This design was run with modified .lib files in place of the original ASAP7 PDK's. Gate delays, capacitances and power were changed (see the excerpt below), so these are not the results of the original ASAP7. The PDK's .lef, .gds and wire RC files are unchanged.

==> src/rtl/snake_pkg.sv <==
// Shared constants, the BCD digit type and the glyph renderer for the snake score overlay.
package snake_pkg;
  localparam int GLYPH_W       = 10;
  localparam int GLYPH_H       = 16;
  localparam int GLYPH_PIXELS  = GLYPH_W * GLYPH_H;
  localparam int BCD_MAX_DIGIT = 9;

  typedef logic [3:0] bcd_digit_t;

  // Lit segments of each numeral, packed as {g,f,e,d,c,b,a}.
  function automatic logic [6:0] digit_segments(input int d);
    case (d)
      0:       return 7'h3F;
      1:       return 7'h06;
      2:       return 7'h5B;
      3:       return 7'h4F;
      4:       return 7'h66;
      5:       return 7'h6D;
      6:       return 7'h7D;
      7:       return 7'h07;
      8:       return 7'h7F;
      9:       return 7'h6F;
      default: return 7'h00;
    endcase
  endfunction

  // Bars are h/8 rows thick, side columns w/5 wide; the middle bar straddles h/2.
  function automatic logic glyph_pixel(input int d, input int row, input int col,
                                       input int w, input int h);
    logic [6:0] s;
    int         t;
    int         sw;
    int         mid;
    logic       hbar;
    logic       lcol;
    logic       rcol;
    s    = digit_segments(d);
    t    = h / 8;
    sw   = w / 5;
    mid  = h / 2;
    hbar = (col >= sw) && (col < w - sw);
    lcol = (col < sw);
    rcol = (col >= w - sw);
    return (s[0] && row < t && hbar) ||
           (s[1] && row >= t && row < mid && rcol) ||
           (s[2] && row >= mid && row < h - t && rcol) ||
           (s[3] && row >= h - t && hbar) ||
           (s[4] && row >= mid && row < h - t && lcol) ||
           (s[5] && row >= t && row < mid && lcol) ||
           (s[6] && row >= mid - 1 && row <= mid && hbar);
  endfunction
endpackage

==> src/rtl/digit_font_rom.sv <==
// Ten-glyph font ROM with a registered pixel output; out-of-range digit or address reads 0.
module digit_font_rom #(
  parameter int GLYPH_W = snake_pkg::GLYPH_W,
  parameter int GLYPH_H = snake_pkg::GLYPH_H,
  parameter int ADDR_W  = 8
) (
  input  logic                  clk,
  input  logic                  rst_n,
  input  snake_pkg::bcd_digit_t digit,
  input  logic [ADDR_W-1:0]     addr,
  output logic                  pixel
);
  import snake_pkg::*;

  localparam int PIX   = GLYPH_W * GLYPH_H;
  localparam int IDX_W = $clog2(10 * PIX + (1 << ADDR_W));

  function automatic logic [10*PIX-1:0] build_font();
    logic [10*PIX-1:0] f;
    f = '0;
    for (int d = 0; d < 10; d++)
      for (int r = 0; r < GLYPH_H; r++)
        for (int c = 0; c < GLYPH_W; c++)
          f[d*PIX + r*GLYPH_W + c] = glyph_pixel(d, r, c, GLYPH_W, GLYPH_H);
    return f;
  endfunction

  localparam logic [10*PIX-1:0] FONT = build_font();

  logic [IDX_W-1:0] idx;
  logic             pixel_d;
  logic             pixel_q;

  always_comb begin
    idx     = IDX_W'(digit) * IDX_W'(PIX) + IDX_W'(addr);
    pixel_d = 1'b0;
    if (digit <= bcd_digit_t'(BCD_MAX_DIGIT) && {1'b0, addr} < (ADDR_W+1)'(PIX))
      pixel_d = FONT[idx];
  end

  always_ff @(posedge clk or negedge rst_n) begin
    if (!rst_n) pixel_q <= 1'b0;
    else        pixel_q <= pixel_d;
  end

  assign pixel = pixel_q;
endmodule

==> src/rtl/score_digit_server.sv <==
// Live BCD score, per-frame shadow copy and one-cycle glyph query path.
// Define SCORE_SATURATE_EN to hold the score at 99 instead of wrapping to 00.
module score_digit_server #(
  parameter int GLYPH_W = snake_pkg::GLYPH_W,
  parameter int GLYPH_H = snake_pkg::GLYPH_H,
  parameter int ADDR_W  = 8
) (
  input  logic                  clock_25,
  input  logic                  reset,
  input  logic                  fruit_eaten,
  input  logic                  score_clear,
  input  logic                  frame_start,
  input  logic                  digit_sel,
  input  logic [ADDR_W-1:0]     number_count,
  output logic                  number_pixel,
  output snake_pkg::bcd_digit_t selected_number,
  output snake_pkg::bcd_digit_t score_tens,
  output snake_pkg::bcd_digit_t score_units,
  output logic                  score_wrap
);
  import snake_pkg::*;

  localparam bcd_digit_t BCD_MAX = bcd_digit_t'(BCD_MAX_DIGIT);

  bcd_digit_t units_q, units_d;
  bcd_digit_t tens_q, tens_d;
  bcd_digit_t sh_units_q, sh_tens_q;
  bcd_digit_t sel_q;
  bcd_digit_t query_digit;

  always_comb begin
    units_d = units_q;
    tens_d  = tens_q;
    if (score_clear) begin
      units_d = '0;
      tens_d  = '0;
    end else if (fruit_eaten) begin
      if (units_q != BCD_MAX) begin
        units_d = units_q + 4'd1;
      end else if (tens_q != BCD_MAX) begin
        units_d = '0;
        tens_d  = tens_q + 4'd1;
      end else begin
`ifdef SCORE_SATURATE_EN
        units_d = units_q;
        tens_d  = tens_q;
`else
        units_d = '0;
        tens_d  = '0;
`endif
      end
    end
  end

  // Shadow samples the pre-update live score, so a coincident event lands next frame.
  always_ff @(posedge clock_25 or negedge reset) begin
    if (!reset) begin
      units_q    <= '0;
      tens_q     <= '0;
      sh_units_q <= '0;
      sh_tens_q  <= '0;
      sel_q      <= '0;
    end else begin
      units_q <= units_d;
      tens_q  <= tens_d;
      if (frame_start) begin
        sh_units_q <= units_q;
        sh_tens_q  <= tens_q;
      end
      sel_q <= query_digit;
    end
  end

`ifdef SCORE_SATURATE_EN
  assign score_wrap = 1'b0;
`else
  logic wrap_d;
  logic wrap_q;

  assign wrap_d = fruit_eaten && !score_clear && (units_q == BCD_MAX) && (tens_q == BCD_MAX);

  always_ff @(posedge clock_25 or negedge reset) begin
    if (!reset) wrap_q <= 1'b0;
    else        wrap_q <= wrap_d;
  end

  assign score_wrap = wrap_q;
`endif

  assign query_digit = digit_sel ? sh_tens_q : sh_units_q;

  digit_font_rom #(
    .GLYPH_W (GLYPH_W),
    .GLYPH_H (GLYPH_H),
    .ADDR_W  (ADDR_W)
  ) u_font (
    .clk   (clock_25),
    .rst_n (reset),
    .digit (query_digit),
    .addr  (number_count),
    .pixel (number_pixel)
  );

  assign selected_number = sel_q;
  assign score_tens      = tens_q;
  assign score_units     = units_q;
endmodule

==> config.mk <==
export PLATFORM = asap7
export DESIGN_NAME = score_digit_server
export DESIGN_NICKNAME = d
export VERILOG_FILES = /design/src/rtl/snake_pkg.sv /design/src/rtl/digit_font_rom.sv /design/src/rtl/score_digit_server.sv
export SDC_FILE = /design/constraint.sdc
export NUM_CORES = 1
export LEC_CHECK = 0
export ABC_CLOCK_PERIOD_IN_PS = 1790
export BUFFER_PORTS_ARGS = -buffer_cell BUFx2_ASAP7_75t_R
export CORE_MARGIN = 0.5
export CORE_UTILIZATION = 55
export CORNER = WC
export CTS_CLUSTER_SIZE = 40
export DETAILED_ROUTE_END_ITERATION = 12
export GPL_ROUTABILITY_DRIVEN = 0
export PLACE_DENSITY = 0.76
export SYNTH_ARGS = -nofsm -noshare
export SYNTH_HDL_FRONTEND = slang
export SYNTH_SLANG_ARGS = --single-unit
export WC_NLDM_LIB_FILES = /design/modified/asap7sc7p5t_AO_RVT_SS_nldm_211120.lib /design/modified/asap7sc7p5t_INVBUF_RVT_SS_nldm_220122.lib /design/modified/asap7sc7p5t_OA_RVT_SS_nldm_211120.lib /design/modified/asap7sc7p5t_SIMPLE_RVT_SS_nldm_211120.lib /design/modified/asap7sc7p5t_SEQ_RVT_SS_nldm_220123.lib
==> constraint.sdc <==
# times in ps, capacitances in fF
create_clock -name clock_25 -period 1790 [get_ports clock_25]
set_input_delay 179 -clock clock_25 [delete_from_list [all_inputs] [get_ports clock_25]]
set_output_delay 179 -clock clock_25 [all_outputs]
set_load 1 [all_outputs]
==> asap7_excerpts/config.mk <==
# From asap7/config.mk (excerpt)
# A value set with ?= is a default, which the design's own settings replace.
export DONT_USE_CELLS          = *x1p*_ASAP7* *xp*_ASAP7*
export DONT_USE_CELLS          += SDF* ICG*
export PLACE_DENSITY ?= 0.60
export MIN_ROUTING_LAYER       ?= M2
export MIN_CLK_ROUTING_LAYER   ?= M4
export MAX_ROUTING_LAYER       ?= M7
==> asap7_excerpts/tech.lef <==
# From asap7/lef/asap7_tech_1x_201209.lef (excerpt)
LAYER M2
  TYPE ROUTING ;
  DIRECTION HORIZONTAL ;
  WIDTH 0.018 ;
  PITCH 0.045 0.036 ;
END M2
LAYER M3
  TYPE ROUTING ;
  DIRECTION VERTICAL ;
  PITCH 0.036 ;
  WIDTH 0.018 ;
END M3
LAYER M4
  TYPE ROUTING ;
  DIRECTION HORIZONTAL ;
  PITCH 0.048 ;
  WIDTH 0.024 ;
END M4
LAYER M5
  TYPE ROUTING ;
  DIRECTION VERTICAL ;
  PITCH 0.048 ;
  WIDTH 0.024 ;
END M5
LAYER M6
  TYPE ROUTING ;
  DIRECTION HORIZONTAL ;
  PITCH 0.064 ;
  WIDTH 0.032 ;
END M6
LAYER M7
  TYPE ROUTING ;
  DIRECTION VERTICAL ;
  PITCH 0.064 ;
  WIDTH 0.032 ;
  TYPE ROUTING ;
  DIRECTION VERTICAL ;
END M7
# From asap7/lef/asap7sc7p5t_28_R_1x_220121a.lef (excerpt)
SITE asap7sc7p5t
  CLASS CORE ;
  SIZE 0.054 BY 0.270 ;
END asap7sc7p5t
==> asap7_excerpts/setRC.tcl <==
# From asap7/setRC.tcl (excerpt)
# Resistance in kohm and capacitance in fF, per um of wire. Final timing uses extracted values instead.
set_layer_rc -layer M2 -resistance 4.62311E-02 -capacitance 1.84542E-01
set_layer_rc -layer M3 -resistance 3.63251E-02 -capacitance 1.53955E-01
set_layer_rc -layer M4 -resistance 2.03083E-02 -capacitance 1.89434E-01
set_layer_rc -layer M5 -resistance 1.93005E-02 -capacitance 1.71593E-01
set_layer_rc -layer M6 -resistance 1.18619E-02 -capacitance 1.76146E-01
set_layer_rc -layer M7 -resistance 1.25311E-02 -capacitance 1.47030E-01
set_wire_rc -signal -resistance 3.23151E-02 -capacitance 1.73323E-01
set_wire_rc -clock -resistance 5.13971E-02 -capacitance 1.44549E-01
==> asap7_excerpts/modified/cells.lib <==
/* modified .lib: these are not the original PDK's values */
/* Excerpt of the modified library that the flow read. It holds, for a selection of cell families,
   the type with the most total area after synthesis of the first run. Some cells of the worst setup
   path after synthesis of the first run are included. Some of that path's arcs have their delay
   table, with only the index points near the path's slews and loads. Where several tables fit an
   arc's edges, the slowest sets its delay; tables that set no delay on this path are left out.
   Further tables are examples, with their first few index points only. All files have the units and
   conditions of the first. Other cells, attributes and tables are omitted. */
/* /design/modified/asap7sc7p5t_AO_RVT_SS_nldm_211120.lib (modified) */
library (asap7sc7p5t_AO_RVT_SS_nldm_211120) {
  delay_model : table_lookup;
  capacitive_load_unit (1,ff);
  leakage_power_unit : "1pW";
  time_unit : "1ps";
  voltage_unit : "1V";
  nom_voltage : 0.63;
  lu_table_template (delay_template_7x7_x1) {
    variable_1 : input_net_transition;
    variable_2 : total_output_net_capacitance;
  }
  cell (AO221x1_ASAP7_75t_R) {
    area : 0.1458;
    leakage_power () {
      value : 1242.12;
    }
    pin (Y) {
      direction : output;
      function : "(A1 * A2) + (B1 * B2) + (C)";
    }
    pin (A1) {
      direction : input;
      capacitance : 0.472127;
    }
    pin (A2) {
      direction : input;
      capacitance : 0.437041;
    }
    pin (B1) {
      direction : input;
      capacitance : 0.522348;
    }
    pin (B2) {
      direction : input;
      capacitance : 0.487146;
    }
    pin (C) {
      direction : input;
      capacitance : 0.483727;
    }
  }
  cell (AOI22x1_ASAP7_75t_R) {
    area : 0.1458;
    pin (Y) {
      direction : output;
      function : "(!A1 * !B1) + (!A1 * !B2) + (!A2 * !B1) + (!A2 * !B2)";
      timing () {
        related_pin : "B2";
        timing_sense : negative_unate;
        timing_type : combinational;
        when : "(!A1 * A2 * B1)";
        cell_rise (delay_template_7x7_x1) {
          index_1 ("20, 40, 80");
          index_2 ("0.72, 1.44, 2.88");
          values ( \
            "21.8977, 26.7689, 36.2886", \
            "26.2507, 31.6384, 41.2956", \
            "32.0033, 38.5072, 50.1329" \
          );
        }
      }
    }
    pin (A1) {
      direction : input;
      capacitance : 1.06667;
    }
    pin (A2) {
      direction : input;
      capacitance : 1.21186;
    }
    pin (B1) {
      direction : input;
      capacitance : 0.973218;
    }
    pin (B2) {
      direction : input;
      capacitance : 1.12142;
    }
  }
}
/* /design/modified/asap7sc7p5t_INVBUF_RVT_SS_nldm_220122.lib (modified) */
library (asap7sc7p5t_INVBUF_RVT_SS_nldm_211120) {
  lu_table_template (delay_template_7x7_x1) {
    variable_1 : input_net_transition;
    variable_2 : total_output_net_capacitance;
  }
  cell (BUFx2_ASAP7_75t_R) {
    area : 0.0729;
    leakage_power () {
      value : 1753.89;
    }
    pin (Y) {
      direction : output;
      function : "A";
    }
    pin (A) {
      direction : input;
      capacitance : 0.47611;
    }
  }
  cell (BUFx3_ASAP7_75t_R) {
    area : 0.08748;
    pin (Y) {
      direction : output;
      function : "A";
      timing () {
        related_pin : "A";
        timing_sense : positive_unate;
        timing_type : combinational;
        cell_fall (delay_template_7x7_x1) {
          index_1 ("40, 80");
          index_2 ("5.76, 11.52");
          values ( \
            "58.5199, 71.2156", \
            "72.7005, 85.6798" \
          );
        }
      }
    }
    pin (A) {
      direction : input;
      capacitance : 0.552445;
    }
  }
  cell (INVx1_ASAP7_75t_R) {
    area : 0.04374;
    leakage_power () {
      value : 678.872;
    }
    pin (Y) {
      direction : output;
      function : "!A";
      timing () {
        related_pin : "A";
        timing_sense : negative_unate;
        timing_type : combinational;
        cell_rise (delay_template_7x7_x1) {
          index_1 ("20, 40, 80, 160");
          index_2 ("2.88, 5.76");
          values ( \
            "31.3677, 51.0426", \
            "39.4892, 59.2211", \
            "53.4187, 75.4762", \
            "72.0266, 102.956" \
          );
        }
      }
    }
    pin (A) {
      direction : input;
      capacitance : 0.746608;
    }
  }
}
/* /design/modified/asap7sc7p5t_OA_RVT_SS_nldm_211120.lib (modified) */
library (asap7sc7p5t_OA_RVT_SS_nldm_211120) {
  lu_table_template (delay_template_7x7_x1) {
    variable_1 : input_net_transition;
    variable_2 : total_output_net_capacitance;
  }
  power_lut_template (power_template_7x7_x1) {
    variable_1 : input_transition_time;
    variable_2 : total_output_net_capacitance;
  }
  cell (OA21x2_ASAP7_75t_R) {
    area : 0.10206;
    leakage_power () {
      value : 2046.46;
    }
    pin (Y) {
      direction : output;
      function : "(A1 * B) + (A2 * B)";
      internal_power () {
        related_pin : "B";
        when : "(!A1 * A2)";
        rise_power (power_template_7x7_x1) {
          index_1 ("5, 10");
          index_2 ("1.44, 2.88");
          values ( \
            "0.139031, 0.145138", \
            "0.137085, 0.142978" \
          );
        }
      }
    }
    pin (A1) {
      direction : input;
      capacitance : 0.523265;
    }
    pin (A2) {
      direction : input;
      capacitance : 0.553782;
    }
    pin (B) {
      direction : input;
      capacitance : 0.54224;
    }
  }
  cell (OAI21x1_ASAP7_75t_R) {
    area : 0.11664;
    pin (Y) {
      direction : output;
      function : "(!A1 * !A2) + (!B)";
      timing () {
        related_pin : "A2";
        timing_sense : negative_unate;
        timing_type : combinational;
        cell_rise (delay_template_7x7_x1) {
          index_1 ("20, 40");
          index_2 ("2.88, 5.76, 11.52");
          values ( \
            "38.2816, 59.7712, 102.472", \
            "44.3107, 65.6881, 108.416" \
          );
        }
      }
    }
    pin (A1) {
      direction : input;
      capacitance : 1.0488;
    }
    pin (A2) {
      direction : input;
      capacitance : 0.891854;
    }
    pin (B) {
      direction : input;
      capacitance : 1.19091;
    }
  }
}
/* /design/modified/asap7sc7p5t_SIMPLE_RVT_SS_nldm_211120.lib (modified) */
library (asap7sc7p5t_SIMPLE_RVT_SS_nldm_211120) {
  lu_table_template (delay_template_7x7_x1) {
    variable_1 : input_net_transition;
    variable_2 : total_output_net_capacitance;
  }
  power_lut_template (power_template_7x7_x1) {
    variable_1 : input_transition_time;
    variable_2 : total_output_net_capacitance;
  }
  cell (AND2x2_ASAP7_75t_R) {
    area : 0.08748;
    leakage_power () {
      value : 3048.92;
    }
    pin (Y) {
      direction : output;
      function : "(A * B)";
      timing () {
        related_pin : "B";
        timing_sense : positive_unate;
        timing_type : combinational;
        cell_fall (delay_template_7x7_x1) {
          index_1 ("10, 20, 40, 80");
          index_2 ("1.44, 2.88");
          values ( \
            "30.7361, 35.5333", \
            "34.3828, 39.1776", \
            "41.728, 46.435", \
            "53.0922, 58.2315" \
          );
        }
      }
      internal_power () {
        related_pin : "B";
        rise_power (power_template_7x7_x1) {
          index_1 ("5, 10");
          index_2 ("1.44, 2.88");
          values ( \
            "0.0944166, 0.0985306", \
            "0.093262, 0.0971033" \
          );
        }
      }
    }
    pin (A) {
      direction : input;
      capacitance : 0.50567;
    }
    pin (B) {
      direction : input;
      capacitance : 0.554138;
    }
  }
  cell (FAx1_ASAP7_75t_R) {
    area : 0.20412;
    leakage_power () {
      value : 1925.63;
    }
    pin (CON) {
      direction : output;
      function : "(!A * !B) + (!A * !CI) + (!B * !CI)";
      timing () {
        related_pin : "CI";
        timing_sense : negative_unate;
        timing_type : combinational;
        when : "(!A * B)";
        cell_rise (delay_template_7x7_x1) {
          index_1 ("5, 10, 20");
          index_2 ("1.44, 2.88");
          values ( \
            "35.1282, 52.5385", \
            "36.4971, 53.9463", \
            "39.0444, 56.5812" \
          );
        }
      }
    }
    pin (SN) {
      direction : output;
      function : "(A * B * !CI) + (A * !B * CI) + (!A * B * CI) + (!A * !B * !CI)";
    }
    pin (A) {
      direction : input;
      capacitance : 2.30355;
    }
    pin (B) {
      direction : input;
      capacitance : 2.52048;
    }
    pin (CI) {
      direction : input;
      capacitance : 1.91266;
    }
  }
  cell (NAND2x1_ASAP7_75t_R) {
    area : 0.08748;
    leakage_power () {
      value : 1274.88;
    }
    pin (Y) {
      direction : output;
      function : "(!A) + (!B)";
      timing () {
        related_pin : "B";
        timing_sense : negative_unate;
        timing_type : combinational;
        cell_fall (delay_template_7x7_x1) {
          index_1 ("20, 40, 80");
          index_2 ("0.72, 1.44");
          values ( \
            "17.3384, 21.9979", \
            "22.3802, 28.7787", \
            "28.6483, 37.4255" \
          );
        }
      }
    }
    pin (A) {
      direction : input;
      capacitance : 1.18387;
    }
    pin (B) {
      direction : input;
      capacitance : 1.18329;
    }
  }
  cell (NOR2x1_ASAP7_75t_R) {
    area : 0.08748;
    leakage_power () {
      value : 1257.85;
    }
    pin (Y) {
      direction : output;
      function : "(!A * !B)";
      timing () {
        related_pin : "A";
        timing_sense : negative_unate;
        timing_type : combinational;
        cell_rise (delay_template_7x7_x1) {
          index_1 ("5, 10, 20");
          index_2 ("0.72, 1.44, 2.88");
          values ( \
            "14.7814, 19.7105, 29.4611", \
            "16.5114, 21.4771, 31.2678", \
            "19.5063, 24.5091, 34.3594" \
          );
        }
      }
    }
    pin (A) {
      direction : input;
      capacitance : 0.864989;
    }
    pin (B) {
      direction : input;
      capacitance : 0.879202;
    }
  }
  cell (OR3x1_ASAP7_75t_R) {
    area : 0.08748;
    pin (Y) {
      direction : output;
      function : "(A) + (B) + (C)";
      timing () {
        related_pin : "C";
        timing_sense : positive_unate;
        timing_type : combinational;
        cell_fall (delay_template_7x7_x1) {
          index_1 ("10, 20");
          index_2 ("0.72, 1.44, 2.88");
          values ( \
            "46.0545, 51.8052, 61.2156", \
            "48.1414, 53.8832, 63.2728" \
          );
        }
      }
    }
    pin (A) {
      direction : input;
      capacitance : 0.746883;
    }
    pin (B) {
      direction : input;
      capacitance : 0.694828;
    }
    pin (C) {
      direction : input;
      capacitance : 0.695537;
    }
  }
  cell (OR4x1_ASAP7_75t_R) {
    area : 0.10206;
    leakage_power () {
      value : 898.667;
    }
    pin (Y) {
      direction : output;
      function : "(A) + (B) + (C) + (D)";
    }
    pin (A) {
      direction : input;
      capacitance : 0.753424;
    }
    pin (B) {
      direction : input;
      capacitance : 0.693437;
    }
    pin (C) {
      direction : input;
      capacitance : 0.68796;
    }
    pin (D) {
      direction : input;
      capacitance : 0.713927;
    }
  }
  cell (TIEHIx1_ASAP7_75t_R) {
    area : 0.04374;
    leakage_power () {
      value : 1.23009;
    }
    pin (H) {
      direction : output;
      function : "1";
    }
  }
  cell (XNOR2x2_ASAP7_75t_R) {
    area : 0.16038;
    leakage_power () {
      value : 2623.97;
    }
    pin (Y) {
      direction : output;
      function : "(A * B) + (!A * !B)";
      timing () {
        related_pin : "A";
        timing_sense : positive_unate;
        timing_type : combinational;
        when : "B";
        cell_rise (delay_template_7x7_x1) {
          index_1 ("5, 10, 20");
          index_2 ("1.44, 2.88");
          values ( \
            "29.6478, 35.1193", \
            "30.8782, 36.3517", \
            "33.3033, 38.7667" \
          );
        }
      }
    }
    pin (A) {
      direction : input;
      capacitance : 1.05556;
    }
    pin (B) {
      direction : input;
      capacitance : 1.00479;
    }
  }
}
/* /design/modified/asap7sc7p5t_SEQ_RVT_SS_nldm_220123.lib (modified) */
library (asap7sc7p5t_SEQ_RVT_SS_nldm_220123) {
  lu_table_template (delay_template_7x7) {
    variable_1 : input_net_transition;
    variable_2 : total_output_net_capacitance;
  }
  power_lut_template (passive_power_template_7x1) {
    variable_1 : input_transition_time;
  }
  cell (DFFASRHQNx1_ASAP7_75t_R) {
    area : 0.37908;
    leakage_power () {
      value : 5846.41;
    }
    pin (QN) {
      direction : output;
      function : "IQN";
      timing () {
        related_pin : "CLK";
        timing_sense : non_unate;
        timing_type : rising_edge;
        cell_rise (delay_template_7x7) {
          index_1 ("5, 10, 20");
          index_2 ("0.72, 1.44");
          values ( \
            "105.576, 116.959", \
            "108.154, 119.558", \
            "113.36, 124.775" \
          );
        }
      }
    }
    pin (CLK) {
      direction : input;
      capacitance : 0.464361;
      internal_power () {
        when : "(!D * !RESETN * !SETN * !QN)";
        rise_power (passive_power_template_7x1) {
          index_1 ("5, 10, 20");
          values ( \
            "0.125238, 0.124311, 0.122842" \
          );
        }
      }
    }
    pin (D) {
      direction : input;
      capacitance : 0.564758;
    }
    pin (RESETN) {
      direction : input;
      capacitance : 0.753307;
    }
    pin (SETN) {
      direction : input;
      capacitance : 1.09826;
    }
    ff (IQN,IQNN) {
      clear : "!SETN";
      clocked_on : "CLK";
      next_state : "!D";
      preset : "!RESETN";
    }
  }
}
Results with the modified .lib:
Use of the excerpt's cells after synthesis of the first run
{"lib_cell": "DFFASRHQNx1", "count": 22, "total_area_um2": 8.340}
{"lib_cell": "AND2x2", "count": 35, "total_area_um2": 3.062}
{"lib_cell": "OA21x2", "count": 29, "total_area_um2": 2.960}
{"lib_cell": "AO221x1", "count": 17, "total_area_um2": 2.479}
{"lib_cell": "NAND2x1", "count": 27, "total_area_um2": 2.362}
{"lib_cell": "BUFx2", "count": 32, "total_area_um2": 2.333}
{"lib_cell": "XNOR2x2", "count": 11, "total_area_um2": 1.764}
{"lib_cell": "NOR2x1", "count": 18, "total_area_um2": 1.575}
{"lib_cell": "INVx1", "count": 35, "total_area_um2": 1.531}
{"lib_cell": "OR4x1", "count": 11, "total_area_um2": 1.123}
{"lib_cell": "OR3x1", "count": 9, "total_area_um2": 0.787}
{"lib_cell": "OAI21x1", "count": 6, "total_area_um2": 0.700}
{"lib_cell": "FAx1", "count": 2, "total_area_um2": 0.408}
{"lib_cell": "AOI22x1", "count": 2, "total_area_um2": 0.292}
{"lib_cell": "BUFx3", "count": 3, "total_area_um2": 0.262}
{"lib_cell": "TIEHIx1", "count": 1, "total_area_um2": 0.044}
{"lib_cell": "other types (21)", "count": 136, "total_area_um2": 14.872}
{"lib_cell": "all cells", "count": 396, "total_area_um2": 44.892}

Worst setup path after synthesis of the first run, arc by arc
Ideal clock, no wire load.
{"block": "synth_launch", "kind": "in2reg", "port_arrival_ps": 179.0}
{"lib_cell": "BUFx6f", "arc": "A -> Y", "edge_in_out": "fall -> fall", "input_slew_ps": 0.0, "fanout": 10, "load_fF": 7.13, "cell_delay_ps": 33.5}
{"lib_cell": "OAI21x1", "arc": "A2 -> Y", "edge_in_out": "fall -> rise", "input_slew_ps": 24.5, "fanout": 9, "load_fF": 7.14, "cell_delay_ps": 71.3}
{"lib_cell": "INVx2", "arc": "A -> Y", "edge_in_out": "rise -> fall", "input_slew_ps": 131.2, "fanout": 6, "load_fF": 4.72, "cell_delay_ps": 51.4}
{"lib_cell": "BUFx3", "arc": "A -> Y", "edge_in_out": "fall -> fall", "input_slew_ps": 56.4, "fanout": 10, "load_fF": 6.22, "cell_delay_ps": 65.4}
{"lib_cell": "AND2x2", "arc": "B -> Y", "edge_in_out": "fall -> fall", "input_slew_ps": 36.8, "fanout": 1, "load_fF": 1.91, "cell_delay_ps": 42.1}
{"lib_cell": "FAx1", "arc": "CI -> CON", "edge_in_out": "fall -> rise", "input_slew_ps": 18.9, "fanout": 2, "load_fF": 1.93, "cell_delay_ps": 44.7}
{"lib_cell": "FAx1", "arc": "CON -> SN", "edge_in_out": "rise -> fall", "input_slew_ps": 86.3, "fanout": 1, "load_fF": 0.48, "cell_delay_ps": 28.1}
{"lib_cell": "BUFx2", "arc": "A -> Y", "edge_in_out": "fall -> fall", "input_slew_ps": 37.0, "fanout": 8, "load_fF": 6.79, "cell_delay_ps": 68.6}
{"lib_cell": "INVx1", "arc": "A -> Y", "edge_in_out": "fall -> rise", "input_slew_ps": 51.6, "fanout": 9, "load_fF": 5.31, "cell_delay_ps": 60.7}
{"lib_cell": "BUFx2", "arc": "A -> Y", "edge_in_out": "rise -> rise", "input_slew_ps": 89.5, "fanout": 10, "load_fF": 7.29, "cell_delay_ps": 87.4}
{"lib_cell": "NAND2x1", "arc": "B -> Y", "edge_in_out": "rise -> fall", "input_slew_ps": 74.1, "fanout": 1, "load_fF": 0.41, "cell_delay_ps": 24.1}
{"lib_cell": "AO32x1", "arc": "A2 -> Y", "edge_in_out": "fall -> fall", "input_slew_ps": 28.1, "fanout": 1, "load_fF": 0.70, "cell_delay_ps": 48.5}
{"lib_cell": "OR3x1", "arc": "C -> Y", "edge_in_out": "fall -> fall", "input_slew_ps": 18.8, "fanout": 1, "load_fF": 0.48, "cell_delay_ps": 46.0}
{"lib_cell": "AO221x1", "arc": "C -> Y", "edge_in_out": "fall -> fall", "input_slew_ps": 17.2, "fanout": 1, "load_fF": 1.12, "cell_delay_ps": 51.4}
{"lib_cell": "AOI22x1", "arc": "B2 -> Y", "edge_in_out": "fall -> rise", "input_slew_ps": 23.9, "fanout": 1, "load_fF": 0.50, "cell_delay_ps": 21.2}
{"lib_cell": "AO32x1", "arc": "A1 -> Y", "edge_in_out": "rise -> rise", "input_slew_ps": 29.8, "fanout": 1, "load_fF": 0.57, "cell_delay_ps": 39.3}
{"lib_cell": "AO21x2", "arc": "B -> Y", "edge_in_out": "rise -> rise", "input_slew_ps": 20.7, "fanout": 1, "load_fF": 0.56, "cell_delay_ps": 25.2}
{"block": "synth_path_end", "t_arrival_ps": 988.1, "t_required_ps": 1742.5, "slack_ps": 754.4}

Results with the modified .lib:
==> Flow_metrics.wiki, run 1 <==
{| class="wikitable"
! Metric !! Value
|-
| Setup TNS || 0 ps
|-
| Critical setup path kind || flop to flop
|-
| Largest stage delay on the critical path || 167 ps
|-
| Initial Util || a little under three fifths
|-
| Wire length of the first global-routing pass || 1510 um
|-
| Max Transition Viols Final || 0
|-
| Worst slew slack as a fraction of its limit || 17.3%
|-
| Period minus WS final || 1217 ps
|-
| Clock-pin slew reported for the worst setup and hold paths after clock tree synthesis || 78 ps
|-
| Number of synthesized register bits || 22
|-
| Number of DRC markers in iteration 0 || roughly 160
|-
| FP Rows || 33
|-
| Buffer levels on the longest clock path || 2
|-
| Upper clock frequency limit || 0.822 GHz
|-
| # nets final || 433
|-
| Number of gates resized after CTS || 0
|-
| Count of different cell masters after synthesis || 37
|-
| Average wire per standard cell || 1.95 um
|-
| Arrival time of data at the critical path endpoint || between 1000 and 1500 ps
|-
| Critical path required time || 1856 ps
|-
| Router iterations before antenna repair || 4
|-
| Via count of the first global-routing pass || around 3.2k
|-
| Insertion delay to the later sink of the worst-skew pair || 94 ps
|-
| Combinational family with the most area after synthesis || simple AND/OR/NAND/NOR gates
|-
| Count of cells along the worst register-to-register path || 15
|-
| Number of buffer and inverter stages on the critical path || 3
|-
| Sum of overflow across all layers after global routing || 0
|-
| Post-synthesis share of cell area spent on full adders, half adders and majority gates || less than 1%
|-
| Aggregate global-route resource usage || a little under an eighth
|-
| Average cell area after synthesis || around 0.11 um2
|-
| Die H || 10.0 um
|-
| Largest net degree at the start of global routing || 37
|-
| XOR/XNOR Fraction of Synth Area || under 10%
|-
| Compound-Gate Fraction of Synth Area || 32.1%
|-
| Total count of hold-check failures in the final report || 0
|-
| Largest fanout of any net on the critical path || 26
|-
| Unrepaired setup endpoints after global routing || no
|-
| Endpoint type of the worst setup path || flop
|-
| Ant diodes || 0
|-
| Maximum capacitance violations || 0
|-
| CTS tree || built
|-
| Cell type of the slowest stage on the worst timing path || DFFASRHQNx1
|-
| Netlist area before placement || 44.9 um2
|-
| Peak supply drop || 0.292 mV
|-
| Residual antenna-violating net count after detailed routing || 0
|-
| DRT Wirelength || 939 um
|-
| Area of placed instances || 47.2 um2
|-
| Area contributors post-synth || DFFASRHQNx1, AND2x2, AND3x1
|-
| Result of the run || finished clean
|-
| Final design instance area without fill || 47.7 um2
|-
| Placed wire-length estimate after detailed placement || 654 um
|-
| Number of gates on the worst path with buffers counted || 15
|-
| Launch point of the worst path || sh_tens_q[0]$_DFFE_PN0P_
|-
| Count of yosys warnings during synthesis || 1
|-
| Most frequent cells after synthesis || AND2x2, INVx1, AND3x1
|-
| Via count || 3864
|-
| Largest area contributor in the netlist || DFFASRHQNx1
|-
| Number of placed I/O pins || 28
|-
| Async set-reset flop share out of synthesis || between 90% and 100%
|-
| Cell count after synthesis || 396
|-
| Worst r2r src || sh_tens_q[0]$_DFFE_PN0P_
|-
| Core ar. || 79.9 um2
|-
| Area growth from synthesis to final layout || 6.24%
|-
| CTS H-Tree Depth || 1
|-
| Buffers inserted during post-CTS setup optimization || 0
|-
| Type of the most critical hold path || input pin to flop
|-
| Worst clock skew || 7.79 ps
|-
| Layout cell share with drive strength beyond 1 || roughly 34%
|-
| Num CTS Buffers || 3
|-
| Total of endpoints with negative setup slack in the final report || 0
|-
| Critical path, cell by cell || NAND2x1 > OAI21x1 > INVx2 > AND2x2 > FAx1 > BUFx3 > INVx1 > NAND2x1 > AND4x1 > OA21x2 > OR4x1 > AO211x2 > AND4x1 > OA21x2 > AO21x2
|-
| Worst Tran Pin Value || 265 ps
|-
| Leakage power || 494 nW
|-
| Power density over the cells || 916 nW/um2
|-
| Startpoint types || flop
|-
| Post-detailed-route via-to-cell ratio || approximately 8
|-
| Synth Flop Type || DFFASRHQNx1
|-
| Chip Width || 10.0 um
|-
| Area enclosed by the die boundary || 101 um2
|-
| Cell at the root of the clock tree || BUFx2
|-
| DRC || 0
|-
| Sequential element share of the synthesized area || 18.6%
|-
| Cell family with the largest share of critical-path delay || simple AND/OR/NAND/NOR gates
|-
| Hold Crit Depth || 2
|-
| Hold-fix buffer count after cts || 0
|-
| Fraction of post-synthesis cell area in the top cell type by area || 18.6%
|-
| Port-buffer cells || 26
|-
| Hold Crit Start || score_clear
|-
| Share of the cycle needed by the critical path after routing || between 60% and 70%
|-
| Post-synthesis simple-gate area fraction || 33.0%
|-
| Clock sinks || 22
|}
routing by layer:
metal / track usage, % / share of wire, % / vias up / wire length (um)
M7: 0 / 0 / - / 0
M6: 0 / 0 / 0 / 0
M5: 0.977 / 1.2 / 0 / 11
M4: 2.29 / 13 / 19 / 125
M3: 23.3 / 50 / 340 / 466
M2: 28.8 / 36 / 2070 / 335
M1: - / - / 1435 / -
power breakdown:
group	leakage, nW	switching [W]	internal, W
logic	417	0.0000186	0.0000127
registers	68.8	0.000000450	0.00000528
clock network	7.89	0.00000374	0.00000242
total	494	0.0000228	0.0000204
path summary, 6_finish.rpt:
kind	endpoint	slack, ps
min	score_units[2]$_DFFE_PN0P_	82
min in group asynchronous	selected_number[2]$_DFF_PN0_	83
min reg2reg	sh_units_q[1]$_DFFE_PN0P_	139
max reg2reg	u_font.pixel$_DFF_PN0_	573
max in group asynchronous	score_units[1]$_DFFE_PN0P_	1646
max	u_font.pixel$_DFF_PN0_	573
registers in the layout (all words and copies together), names as in the netlist:
| register | flops |
|---|---|
| u_font.pixel | 1 |
| selected_number | 4 |
| score_tens | 4 |
| sh_tens_q | 4 |
| score_wrap | 1 |
| sh_units_q | 4 |
| score_units | 4 |
layout make-up:
cell class	count	area (um2)
clock buffers	4	0.481
fillers	462	32.2
inverters	36	1.59
multi-input cells	299	31.9
flip-flops and latches	22	8.34
well taps	66	1.92
tie cells	22	0.962
repair buffers	33	2.51
cells by family after synthesis:
logic type                 count (synthesis)
DFF                                       22
adders and majority gates                  2
xor gates and xnor gates                  14
AOI/OAI and AO/OA                        122
other                                      1
and+or+nand+nor                          161
buffers and inverters                     74
stage by stage:
step | cells | total power, W | util (%) | hold slack (ps) | setup WS (ps)
3_5_place_dp | 478 | 0.0000373 | 59.1 | 144 | 509
6_report | 482 | 0.0000437 | 59.7 | 81.5 | 573
5_1_grt | 482 | 0.0000455 | 59.7 | 73.9 | 532
3_3_place_gp | 478 | 0.0000370 | 59.1 | 144 | 522
4_1_cts | 482 | 0.0000434 | 59.7 | 79.7 | 594
2_1_floorplan | 417 | 0.0000339 | - | 139 | 754
layout by cell type (no fill, tap or decap), types with 7 or more instances in the layout:
cell          n
INVx1        35
AND2x2       35
AND3x1       34
OA21x2       29
BUFx2        29
AO21x1       28
NAND2x1      27
DFFASRHQNx1  22
TIEHIx1      22
NOR2x1       18
AO221x1      17
OA211x2      16
AND4x1       13
OR4x1        11
XNOR2x2      11
OR3x1         9
BUFx3         7
No activity file was read; power rests on OpenSTA's default activity.
==> run 2: changes to the inputs <==
--- a/config.mk
+++ b/config.mk
@@ -5,7 +5,8 @@
 export SDC_FILE = /design/constraint.sdc
 export NUM_CORES = 1
 export LEC_CHECK = 0
-export ABC_CLOCK_PERIOD_IN_PS = 1790
+export ABC_AREA = 1
+export ABC_CLOCK_PERIOD_IN_PS = 1161
 export BUFFER_PORTS_ARGS = -buffer_cell BUFx2_ASAP7_75t_R
 export CORE_MARGIN = 0.5
 export CORE_UTILIZATION = 55
@@ -13,7 +14,7 @@
 export CTS_CLUSTER_SIZE = 40
 export DETAILED_ROUTE_END_ITERATION = 12
 export GPL_ROUTABILITY_DRIVEN = 0
-export PLACE_DENSITY = 0.76
+export PLACE_DENSITY = 0.77
 export SYNTH_ARGS = -nofsm -noshare
 export SYNTH_HDL_FRONTEND = slang
 export SYNTH_SLANG_ARGS = --single-unit
==> constraint.sdc (replaced) <==
# times in ps, capacitances in fF
create_clock -name clock_25 -period 1161 [get_ports clock_25]
set_input_delay 116.1 -clock clock_25 [delete_from_list [all_inputs] [get_ports clock_25]]
set_output_delay 116.1 -clock clock_25 [all_outputs]
set_load 1 [all_outputs]
Results with the modified .lib:
==> Flow_metrics.wiki, run 2 <==
{| class="wikitable"
! Metric !! Value
|-
| Unrepaired setup endpoints after global routing || no
|-
| Leakage power || 371 nW
|-
| Hold-fix buffer count after cts || 0
|-
| Maximum capacitance violations || 0
|-
| Buffer levels on the longest clock path || 2
|-
| CTS tree || built
|-
| Average cell area after synthesis || 0.120 um2
|-
| Sequential element share of the synthesized area || 23.2%
|-
| Share of the core filled with cells in the final layout || between 60 and 70%
|-
| Number of DRC markers in iteration 0 || 21
|-
| Type of the most critical hold path || input pin to async pin
|-
| Peak supply drop || approximately 0.50 mV
|-
| Netlist area before placement || between 30 and 40 um2
|-
| Initial Util || 57.1%
|-
| Worst Tran Pin Value || 235 ps
|-
| Clock-pin slew reported for the worst setup and hold paths after clock tree synthesis || 84 ps
|-
| Area enclosed by the die boundary || slightly above 80 um2
|-
| Top library cells by usage in the layout, fill and taps aside || NOR2x1, INVx1, AOI21x1
|-
| Largest area contributor in the netlist || DFFASRHQNx1
|-
| Worst slew slack as a fraction of its limit || 26.4%
|-
| Most common cell after layout, fill and taps aside || NOR2x1
|-
| Result of the run || finished clean
|-
| Core ar. || between 60 and 70 um2
|-
| Area contributors post-synth || DFFASRHQNx1, NOR2x1, AOI21x1
|-
| Total count of hold-check failures in the final report || 0
|-
| Insertion delay to the later sink of the worst-skew pair || 96 ps
|-
| Wire length of the first global-routing pass || roughly 940 um
|-
| Critical setup path kind || flop to flop
|-
| Most frequent cells after synthesis || NOR2x1, INVx1, AOI21x1
|-
| Clock sinks || 22
|-
| Placed wire-length estimate after detailed placement || 460 um
|-
| Worst hold-check slack || 17.5 ps
|-
| Worst r2r src || sh_tens_q[1]$_DFFE_PN0P_
|-
| DRT Wirelength || roughly 550 um
|-
| Most frequent cell after synthesis || NOR2x1
|-
| CTS H-Tree Depth || 1
|-
| FP Rows || 29
|-
| Sum of overflow across all layers after global routing || 0
|-
| Upper clock frequency limit || 1.25 GHz
|-
| Via count of the first global-routing pass || around 2.2k
|-
| Post-detailed-route via-to-cell ratio || 6.16
|-
| Endpoint type of the worst setup path || flop
|-
| Chip Width || 9.09 um
|-
| Count of yosys warnings during synthesis || 1
|-
| Num CTS Buffers || 3
|-
| Async set-reset flop share out of synthesis || 100%
|-
| Fraction of post-synthesis cell area in the top cell type by area || 23.2%
|-
| Total of endpoints with negative setup slack in the final report || 0
|-
| Average wire per standard cell || 1.39 um
|-
| Count of different cell masters after synthesis || 32
|-
| Largest net degree at the start of global routing || 23
|-
| Sum of M3 wire segment lengths after detailed routing || 275 um
|-
| Period minus WS final || 799 ps
|-
| Aggregate global-route resource usage || around 8.9%
|-
| Power density over the cells || roughly 1800 nW/um2
|-
| Residual antenna-violating net count after detailed routing || 0
|-
| Worst clock skew || about 9.2 ps
|-
| Die H || between 9 and 10 um
|-
| Cell at the root of the clock tree || BUFx2
|-
| Max Transition Viols Final || 0
|-
| Router iterations before antenna repair || 2
|-
| Highest layer used for signal routing || M5
|-
| Synth Flop Type || DFFASRHQNx1
|-
| Area growth from synthesis to final layout || 8.14%
|-
| Setup TNS || 0 ps
|-
| M2 WL || 225 um
|-
| Cell count after synthesis || 301
|-
| Startpoint types || flop
|-
| Ant diodes || 0
|-
| Number of placed I/O pins || 28
|-
| Buffers inserted during post-CTS setup optimization || 0
|-
| Launch point of the worst path || sh_tens_q[1]$_DFFE_PN0P_
|-
| Arrival time of data at the critical path endpoint || roughly 860 ps
|-
| # nets final || around 360
|-
| Port-buffer cells || 26
|-
| Share of the cycle needed by the critical path after routing || 68.8%
|-
| Critical path required time || 1225 ps
|-
| Number of synthesized register bits || 22
|-
| Number of gates resized after CTS || 0
|-
| Via count || 2441
|-
| M4 wire len || between 40 and 50 um
|-
| DRC || 0
|-
| Largest fanout of any net on the critical path || 12
|-
| Layout cell share with drive strength beyond 1 || a little over a fifth
|}
[run 2: worst max-delay path, stage by stage, from the launching register on]
cell and delay [ps]:
DFFASRHQNx1 160, NOR2x1 42, NOR2x2 29, INVx1 36, FAx1 105, BUFx3 75
INVx1 125, NOR2x1 61, AOI22x1 36, OAI21x1 24, OAI21x1 26, OAI21x1 24
AOI21x1 19
[run 2: final cells by class]
class	count	area [um2]
multi-input combinational	220	23.4
tap	58	1.69
inverter	42	1.97
sequential	22	8.34
fill	350	24.1
tie	22	0.962
timing repair buffer	28	2.07
clock buffer	4	0.481
[run 2: final timing paths]
path	endpoint	slack [ps]	cells after the start
min reg2reg	score_units[1]$_DFFE_PN0P_	140	1
max in group asynchronous	sh_units_q[3]$_DFFE_PN0P_	1081	1
max	u_font.pixel$_DFF_PN0_	362	12
min	score_tens[3]$_DFFE_PN0P_	17	1
max reg2reg	u_font.pixel$_DFF_PN0_	362	12
min in group clock_25	score_units[1]$_DFFE_PN0P_	43	3
[run 2: where the power goes]
group | leakage, nW | internal [W] | switching (W)
Clock | 7.89 | 0.00000374 | 0.00000603
Sequential | 63.8 | 0.00000924 | 0.00000202
Combinational | 300 | 0.0000158 | 0.0000323
[run 2: cells by family (layout without fill, tap and decap cells)]
logic type               count (synthesis)  in the layout  share of synthesized area, %
AND/OR/NAND/NOR                        109            109                          28.8
AO/OA/AOI/OAI                           97             97                          29.8
flip-flops                              22             22                          23.2
other                                    1             22                         0.122
buffers and inverters                   58             74                          11.7
XOR/XNOR                                12             12                          5.39
adder cells (fa/ha/maj)                  2              2                          1.13
[run 2: per-stage QoR]
stage / total power (W) / worst slack, ps / std cells / instance area, um2
floorplan: 0.0000571 / 463 / 322 / 36.9
global placement: 0.0000598 / 315 / 392 / 38.4
detailed placement: 0.0000601 / 309 / 392 / 38.4
CTS: 0.0000698 / 362 / 396 / 38.9
global route: 0.0000731 / 324 / 396 / 38.9
finish: 0.0000694 / 362 / 396 / 38.9
[run 2: routing by layer]
metal | up-vias | global-route usage [%]
M1 | 1013 | -
M2 | 1307 | 23.2
M3 | 109 | 17.0
M4 | 12 | 2.07
M5 | 0 | 0.918
M6 | 0 | 0
M7 | - | 0
